===== config.mk =====
export PLATFORM = asap7
export DESIGN_NAME = rom_arbiter
export DESIGN_NICKNAME = d
export VERILOG_FILES = /design/src/rtl/rom_arbiter.sv
export SDC_FILE = /design/constraint.sdc
export NUM_CORES = 1
export LEC_CHECK = 0
export BUFFER_PORTS_ARGS = -buffer_cell BUFx2_ASAP7_75t_R
export CAP_MARGIN = 20
export CORE_UTILIZATION = 40
export CORNER = BC
export CTS_CLUSTER_DIAMETER = 50
export CTS_CLUSTER_SIZE = 30
export DETAILED_ROUTE_END_ITERATION = 12
export GPL_TIMING_DRIVEN = 0
export PLACE_DENSITY = 0.73
export SLEW_MARGIN = 20
export SYNTH_ARGS = -nofsm -noshare
export SYNTH_HDL_FRONTEND = slang
export SYNTH_SLANG_ARGS = --single-unit

===== constraint.sdc =====
# times in ps, capacitances in fF
create_clock -name clk -period 386 [get_ports clk]
set_input_delay 38.6 -clock clk [delete_from_list [all_inputs] [get_ports clk]]
set_output_delay 38.6 -clock clk [all_outputs]
set_load 10 [all_outputs]

===== src/rtl/rom_arbiter.sv =====
// Two-port front end for the single-ported instruction ROM.
// It grants one access per cycle, screens out invalid addresses, and returns registered responses one cycle later.
module rom_arbiter #(
    parameter int AddrWidth     = 32,
    parameter int DataWidth     = 32,
    parameter int InstMemNum    = 1024,
    parameter int Port0Priority = 0
) (
    input  logic                 clk,
    input  logic                 rst,
    input  logic                 req0,
    input  logic [AddrWidth-1:0] addr0,
    output logic                 gnt0,
    output logic                 stall0,
    output logic                 rvalid0,
    output logic [DataWidth-1:0] rdata0,
    output logic                 err0,
    input  logic                 req1,
    input  logic [AddrWidth-1:0] addr1,
    output logic                 gnt1,
    output logic                 stall1,
    output logic                 rvalid1,
    output logic [DataWidth-1:0] rdata1,
    output logic                 err1,
    output logic                 rom_ce,
    output logic [AddrWidth-1:0] rom_addr,
    input  logic [DataWidth-1:0] rom_inst
);

    // One extra bit keeps the limit exact even when InstMemNum fills the whole word-index range.
    localparam logic [AddrWidth-2:0] WordLimit = (AddrWidth-1)'(InstMemNum);

    logic                 ptr;
    logic [AddrWidth-1:0] sel_addr;
    logic                 addr_ok;

    always_comb begin
        gnt0 = 1'b0;
        gnt1 = 1'b0;
        if (!rst) begin
            if (req0 && req1) begin
                if ((Port0Priority != 0) || !ptr) begin
                    gnt0 = 1'b1;
                end else begin
                    gnt1 = 1'b1;
                end
            end else begin
                gnt0 = req0;
                gnt1 = req1;
            end
        end
    end

    assign stall0 = req0 & ~gnt0;
    assign stall1 = req1 & ~gnt1;

    assign sel_addr = gnt1 ? addr1 : addr0;
    assign addr_ok  = (sel_addr[1:0] == 2'b00) &&
                      ({1'b0, sel_addr[AddrWidth-1:2]} < WordLimit);

    // The ROM is enabled only for a granted, in-range, aligned access.
    assign rom_ce   = (gnt0 | gnt1) & addr_ok;
    assign rom_addr = rom_ce ? sel_addr : '0;

    always_ff @(posedge clk) begin
        if (rst) begin
            ptr     <= 1'b0;
            rvalid0 <= 1'b0;
            rdata0  <= '0;
            err0    <= 1'b0;
            rvalid1 <= 1'b0;
            rdata1  <= '0;
            err1    <= 1'b0;
        end else begin
            rvalid0 <= gnt0;
            err0    <= gnt0 & ~addr_ok;
            rvalid1 <= gnt1;
            err1    <= gnt1 & ~addr_ok;
            if (gnt0) begin
                rdata0 <= addr_ok ? rom_inst : '0;
            end
            if (gnt1) begin
                rdata1 <= addr_ok ? rom_inst : '0;
            end
            if (gnt0) begin
                ptr <= 1'b1;
            end else if (gnt1) begin
                ptr <= 1'b0;
            end
        end
    end

endmodule


===== asap7_excerpts/config.mk =====
# Some lines of asap7/config.mk
# A value set with ?= is a default, which the design's own settings replace.
export DONT_USE_CELLS          = *x1p*_ASAP7* *xp*_ASAP7*
export DONT_USE_CELLS          += SDF* ICG*
export IO_PLACER_H             ?= M4
export IO_PLACER_V             ?= M5
export MIN_ROUTING_LAYER       ?= M2
export MIN_CLK_ROUTING_LAYER   ?= M4
export MAX_ROUTING_LAYER       ?= M7

===== asap7_excerpts/tech.lef =====
# Some lines of asap7/lef/asap7_tech_1x_201209.lef
LAYER M2
  TYPE ROUTING ;
  DIRECTION HORIZONTAL ;
  WIDTH 0.018 ;
  PITCH 0.045 0.036 ;
END M2
LAYER M3
  TYPE ROUTING ;
  DIRECTION VERTICAL ;
  PITCH 0.036 ;
  WIDTH 0.018 ;
END M3
LAYER M4
  TYPE ROUTING ;
  DIRECTION HORIZONTAL ;
  PITCH 0.048 ;
  WIDTH 0.024 ;
END M4
LAYER M5
  TYPE ROUTING ;
  DIRECTION VERTICAL ;
  PITCH 0.048 ;
  WIDTH 0.024 ;
END M5
LAYER M6
  TYPE ROUTING ;
  DIRECTION HORIZONTAL ;
  PITCH 0.064 ;
  WIDTH 0.032 ;
END M6
LAYER M7
  TYPE ROUTING ;
  DIRECTION VERTICAL ;
  PITCH 0.064 ;
  WIDTH 0.032 ;
  TYPE ROUTING ;
  DIRECTION VERTICAL ;
END M7
# Some lines of asap7/lef/asap7sc7p5t_28_R_1x_220121a.lef
SITE asap7sc7p5t
  CLASS CORE ;
  SIZE 0.054 BY 0.270 ;
END asap7sc7p5t

===== asap7_excerpts/setRC.tcl =====
# Some lines of asap7/setRC.tcl
# kohm/um and fF/um, for estimates until the routed wires are extracted.
set_layer_rc -layer M2 -resistance 4.62311E-02 -capacitance 1.84542E-01
set_layer_rc -layer M3 -resistance 3.63251E-02 -capacitance 1.53955E-01
set_layer_rc -layer M4 -resistance 2.03083E-02 -capacitance 1.89434E-01
set_layer_rc -layer M5 -resistance 1.93005E-02 -capacitance 1.71593E-01
set_layer_rc -layer M6 -resistance 1.18619E-02 -capacitance 1.76146E-01
set_layer_rc -layer M7 -resistance 1.25311E-02 -capacitance 1.47030E-01
set_wire_rc -signal -resistance 3.23151E-02 -capacitance 1.73323E-01
set_wire_rc -clock -resistance 5.13971E-02 -capacitance 1.44549E-01

===== asap7_excerpts/cells.lib =====
/* Parts of the Liberty data used for synthesis and timing (excerpt, values as in the source). It
   holds, for a selection of cell families, the type with the most total area after synthesis. It
   also covers part of the worst setup path after layout. Some of that path's arcs have their delay
   table, with only the index points near the path's slews and loads. Of an arc's conditions, only
   those that set its delay on the path are kept. The other tables are samples, cut to their first
   index points. All files have the units and conditions of the first. Other cells, attributes and
   tables are omitted. */
/* asap7/lib/NLDM/asap7sc7p5t_INVBUF_RVT_FF_nldm_220122.lib.gz */
library (asap7sc7p5t_INVBUF_RVT_FF_nldm_211120) {
  delay_model : table_lookup;
  capacitive_load_unit (1,ff);
  leakage_power_unit : "1pW";
  time_unit : "1ps";
  voltage_unit : "1V";
  nom_temperature : 0;
  nom_voltage : 0.77;
  operating_conditions (PVT_0P77V_0C) {
    process : 1;
    temperature : 0;
    voltage : 0.77;
  }
  lu_table_template (delay_template_7x7_x1) {
    variable_1 : input_net_transition;
    variable_2 : total_output_net_capacitance;
  }
  cell (BUFx3_ASAP7_75t_R) {
    area : 0.08748;
    pin (Y) {
      direction : output;
      function : "A";
      timing () {
        related_pin : "A";
        timing_sense : positive_unate;
        timing_type : combinational;
        cell_rise (delay_template_7x7_x1) {
          index_1 ("20, 40, 80");
          index_2 ("5.76, 11.52");
          values ( \
            "20.3944, 25.6585", \
            "24.0605, 29.4169", \
            "28.8689, 34.2457" \
          );
        }
      }
    }
    pin (A) {
      direction : input;
      capacitance : 0.693513;
    }
  }
  cell (INVx1_ASAP7_75t_R) {
    area : 0.04374;
    leakage_power () {
      value : 32.6162;
    }
    pin (Y) {
      direction : output;
      function : "!A";
      timing () {
        related_pin : "A";
        timing_sense : negative_unate;
        timing_type : combinational;
        cell_fall (delay_template_7x7_x1) {
          index_1 ("10, 20, 40");
          index_2 ("2.88, 5.76");
          values ( \
            "11.3697, 17.9746", \
            "14.3589, 21.2492", \
            "18.6943, 27.2499" \
          );
        }
      }
    }
    pin (A) {
      direction : input;
      capacitance : 0.683716;
    }
  }
}
/* asap7/lib/NLDM/asap7sc7p5t_OA_RVT_FF_nldm_211120.lib.gz */
library (asap7sc7p5t_OA_RVT_FF_nldm_211120) {
  lu_table_template (delay_template_7x7_x1) {
    variable_1 : input_net_transition;
    variable_2 : total_output_net_capacitance;
  }
  power_lut_template (power_template_7x7_x1) {
    variable_1 : input_transition_time;
    variable_2 : total_output_net_capacitance;
  }
  cell (OA21x2_ASAP7_75t_R) {
    area : 0.10206;
    pin (Y) {
      direction : output;
      function : "(A1 * B) + (A2 * B)";
      timing () {
        related_pin : "B";
        timing_sense : positive_unate;
        timing_type : combinational;
        when : "(A1 * !A2)";
        cell_rise (delay_template_7x7_x1) {
          index_1 ("10, 20, 40");
          index_2 ("1.44, 2.88");
          values ( \
            "17.1387, 19.688", \
            "18.9316, 21.4773", \
            "21.713, 24.3251" \
          );
        }
      }
    }
    pin (A1) {
      direction : input;
      capacitance : 0.618357;
    }
    pin (A2) {
      direction : input;
      capacitance : 0.64849;
    }
    pin (B) {
      direction : input;
      capacitance : 0.636321;
    }
  }
  cell (OAI21x1_ASAP7_75t_R) {
    area : 0.11664;
    leakage_power () {
      value : 91.5746;
    }
    pin (Y) {
      direction : output;
      function : "(!A1 * !A2) + (!B)";
      internal_power () {
        related_pin : "B";
        when : "(!A1 * A2)";
        rise_power (power_template_7x7_x1) {
          index_1 ("5, 10");
          index_2 ("0.72, 1.44");
          values ( \
            "0.448331, 0.457", \
            "0.437945, 0.443176" \
          );
        }
      }
    }
    pin (A1) {
      direction : input;
      capacitance : 1.23921;
    }
    pin (A2) {
      direction : input;
      capacitance : 1.07892;
    }
    pin (B) {
      direction : input;
      capacitance : 1.37889;
    }
  }
}
/* asap7/lib/NLDM/asap7sc7p5t_SIMPLE_RVT_FF_nldm_211120.lib.gz */
library (asap7sc7p5t_SIMPLE_RVT_FF_nldm_250407) {
  lu_table_template (delay_template_7x7) {
    variable_1 : input_net_transition;
    variable_2 : total_output_net_capacitance;
  }
  cell (OR3x1_ASAP7_75t_R) {
    area : 0.08748;
    pin (Y) {
      direction : output;
      function : "(A) + (B) + (C)";
      timing () {
        related_pin : "C";
        timing_sense : positive_unate;
        timing_type : combinational;
        cell_rise (delay_template_7x7) {
          index_1 ("5, 10");
          index_2 ("2.88, 5.76");
          values ( \
            "16.9539, 24.597", \
            "18.4588, 26.1108" \
          );
        }
      }
    }
    pin (A) {
      direction : input;
      capacitance : 0.653695;
    }
    pin (B) {
      direction : input;
      capacitance : 0.613187;
    }
    pin (C) {
      direction : input;
      capacitance : 0.646268;
    }
  }
}
/* asap7/lib/NLDM/asap7sc7p5t_SEQ_RVT_FF_nldm_220123.lib */
library (asap7sc7p5t_SEQ_RVT_FF_nldm_220123) {
  power_lut_template (passive_power_template_7x1) {
    variable_1 : input_transition_time;
  }
  cell (DFFHQNx1_ASAP7_75t_R) {
    area : 0.2916;
    leakage_power () {
      value : 150.698;
    }
    pin (QN) {
      direction : output;
      function : "IQN";
    }
    pin (CLK) {
      direction : input;
      capacitance : 0.52201;
      internal_power () {
        when : "(!D * !QN)";
        fall_power (passive_power_template_7x1) {
          index_1 ("5, 10, 20");
          values ( \
            "0.729938, 0.724046, 0.718802" \
          );
        }
      }
    }
    pin (D) {
      direction : input;
      capacitance : 0.62135;
    }
    ff (IQN,IQNN) {
      clocked_on : "CLK";
      next_state : "!D";
    }
  }
}

-- Use of the excerpt's cells after synthesis
- instances and area (cell ; count ; area of all instances (µm²)):
    DFFHQNx1 ; 69 ; 20.120
    OAI21x1 ; 32 ; 3.732
    INVx1 ; 75 ; 3.280
    OR3x1 ; 34 ; 2.974
    OA21x2 ; 4 ; 0.408
    BUFx3 ; 1 ; 0.087
    types not in the excerpt (17) ; 156 ; 15.834
    total ; 371 ; 46.437

-- Cell delays on the worst setup path of the routed design
With extracted wires. A load is pins plus wire; the timer also models wire resistance, so a delay can differ from the table's value at that load.
- path kind: register to output
- clock arrival at the launching flip-flop: 45.4 ps
- arcs (cell ; timing arc ; transitions ; wire delay to the input (ps) ; input transition (ps) ; output load (fF) ; cell delay (ps) ; arrival at the output (ps)):
    DFFHQNx1 ; CLK to QN ; rise to rise ; 0.0 ; 16.8 ; 2.10 ; 42.8 ; 88.2
    AND2x2 ; A to Y ; rise to rise ; 0.2 ; 21.5 ; 1.43 ; 17.5 ; 105.8
    OR3x1 ; C to Y ; rise to rise ; 0.1 ; 8.6 ; 3.29 ; 18.9 ; 124.9
    INVx1 ; A to Y ; rise to fall ; 0.2 ; 22.5 ; 3.33 ; 15.9 ; 141.0
    OR4x2 ; A to Y ; fall to fall ; 0.2 ; 21.4 ; 4.23 ; 37.5 ; 178.8
    NAND2x2 ; B to Y ; fall to rise ; 0.4 ; 20.2 ; 8.54 ; 20.9 ; 200.0
    BUFx3 ; A to Y ; rise to rise ; 0.9 ; 33.3 ; 7.08 ; 23.5 ; 224.5
    OA21x2 ; B to Y ; rise to rise ; 1.4 ; 19.1 ; 0.70 ; 17.4 ; 243.4
    BUFx2 ; A to Y ; rise to rise ; 0.0 ; 7.3 ; 10.55 ; 25.5 ; 268.9
- data arrival time: 270.5 ps
- required time: 347.4 ps
- path slack: 76.9 ps

==> metrics.txt <==
status complete, no violations; first-pass GRT wire length 1898 um; Switching Fraction 0.2505; Post-CTS Hold Buffers 0; CTS Buf Count 9; # placed instances 652; starting density of the core 0.4104; wl on M2 424 um; Worst-Margin Slew 43.82 ps; DP Area 62.90 um2; CP max stage delay 43 ps; wire per inst 1.793 um; Tot GR Track Use 0.09042; DR vias/cell 5.889; FP Rows 39; NumNets Final 685; GRT overflow 0; Worst VDD drop 4.778 mV; wire length on M4 166 um; area leader, netlist DFFHQNx1; final cell count without fillers 667; Syn Inst Count 371; Clk Latency, worst-skew pair 45 ps; area delta synth->final 40.19%; clk sinks 69; worst path arrival time 270 ps; Routed Antenna Nets 0; worst-path cell chain AND2x2, OR3x1, INVx1, OR4x2, NAND2x2, BUFx3, OA21x2, BUFx2; die area 163.2 um2; CP Max Fanout 10; CP Class reg2out; CTS tree built; Synth area leaders DFFHQNx1, OAI21x1, INVx1, BUFx2, OR3x1; CTS Buffer Depth 2; most frequent cells in the layout BUFx2, INVx1, DFFHQNx1; post-CTS resize count 0; fin area 65.10 um2; Slew HR 0.8631; Reg power frac 0.451; Post-Syn Area 46.44 um2; flops & latches, synth 69; die width 12.77 um; largest net degree at the start of global routing 12; Post-route DRC 0; Initial DRC Count 121; Internal 0.4494 mW; worst path bufs/invs 3; Power Dens Cells 9211 mW/mm2; Slowest-stage cell, CP DFFHQNx1; I/O pins 205; number of iterations in the first detailed-routing pass 3; endpoints failing hold 0; Worst R2R Start ptr; share of layout cells above drive strength 1 0.4890; setup TNS 0 ps; HP Start rom_inst[26]; htree depth 3; final setup fails 0; Psw 0.1502 mW; I/O Buffers 182; max-cap viol count 0; Tcrit/Tclk final 0.8007; CP Capture Type output pin; Worst-path clk slew 17 ps; fillcell total 603; sequential area share after synthesis 0.4333; Fin Clk Skew 2.262 ps; start point of the critical path ptr; post-route worst setup slack 76.91 ps; Pins Over Slew Limit 0; minimum clock period 309.1 ps; unrepaired setup endpoints after global routing false; family with the most delay on the worst path simple AND/OR/NAND/NOR gates; syn avg cell area 0.1252 um2; DR vias 3928; Root Buffer BUFx4; post-DP HPWL 998.1 um; WHS 7.078 ps; power share of the clock group 0.404; Die Y 12.77 um; DRT Wirelength 1196 um; ANT cells 0; Critical Path Source Type register; routability cong. 0.5752; total number of yosys warnings 1; Distinct cells, synth 23; combinational share of power 0.145; share of the synthesized area in the top cell type 0.4333; fmax 3.235 GHz; number of global-route vias before repair 4101; pre-CTS setup slack 103.5 ps; Hold/Removal Path Class in2reg; M3 routed WL 530 um; post-CTS setup repair buffer count 0; commonest non-fill, non-tap cell in the layout BUFx2; P_leak 42.83 nW; CP required 347 ps; core area 113.2 um2
per-layer routing:
| layer | GRT usage | part of all wire | vias to the layer above |
|---|---|---|---|
| M6 | 0 | 0 | 0 |
| M1 | - | - | 1618 |
| M7 | 0 | 0 | - |
| M4 | 0.05659 | 0.14 | 98 |
| M3 | 0.1703 | 0.44 | 297 |
| M2 | 0.1782 | 0.35 | 1913 |
| M5 | 0.04214 | 0.062 | 2 |
worst reg2reg max path: cells and delay by family, from the launching register on:
| family | cells | stage delay [ps] |
|---|---|---|
| buffers and inverters | 2 | 36 |
| DFF | 1 | 43 |
| and+or+nand+nor | 4 | 96 |
| AOI/OAI and AO/OA | 1 | 23 |
power groups by stage:
stage | logic, mW | registers (mW) | clock network, mW
6_report | 0.0870 | 0.270 | 0.242
2_1_floorplan | 0.0546 | 0.280 | 0
3_5_place_dp | 0.0867 | 0.280 | 0
3_3_place_gp | 0.0862 | 0.280 | 0
4_1_cts | 0.0869 | 0.270 | 0.245
5_1_grt | 0.0905 | 0.270 | 0.254
final timing paths:
path	to	slack (ps)	cells past startpoint
worst min register to register	rdata0[28]	43	2
worst max-delay path	rom_ce	77	8
worst max register to register	rdata1[21]	180	7
worst min-delay path	rdata1[26]	7	2
cells by family after synthesis:
logic type	count (synthesis)	share of synthesized area
compound gates	78	0.2025
buf+inv	123	0.1658
flops	69	0.4333
other cells	1	0.0009419
simple gates	100	0.1975
state kept, by name, indices dropped and copies added (netlist names):
name / flops
err0: 1
err1: 1
ptr: 1
rdata0: 32
rdata1: 32
rvalid0: 1
rvalid1: 1
through the flow:
| step | total power [mW] | util |
|---|---|---|
| 3_3_place_gp | 0.3662 | 0.5559 |
| 3_5_place_dp | 0.3667 | 0.5559 |
| 4_1_cts | 0.6022 | 0.5753 |
| 6_report | 0.5997 | 0.5753 |
| 2_1_floorplan | 0.3345 | - |
| 5_1_grt | 0.6144 | 0.5753 |
cells in the mapped netlist, drive strengths merged:
library cell  number
AND2              16
AND3               2
AO22               6
AO32              36
BUF               48
DFFHQN            69
INV               75
NAND2             33
NOR2               2
OA21               4
OAI21             32
OR3               35
OR4                8
OR5                4
TIELO              1
area by class of cell:
cell class / instances / area, um2 / share of cell area
Sequential cell: 69 / 20.12 / 0.3091
Timing Repair Buffer: 182 / 13.27 / 0.2038
Clock inverter: 1 / 0.07290 / 0.001120
Tap cell: 78 / 2.274 / 0.03494
Buffer: 48 / 4.418 / 0.06786
Inverter: 75 / 3.281 / 0.05039
Clock buffer: 14 / 2.129 / 0.03270
Tie cell: 22 / 0.9623 / 0.01478
Multi-Input combinational cell: 178 / 18.57 / 0.2853
No activity file was read; power rests on OpenSTA's default activity.
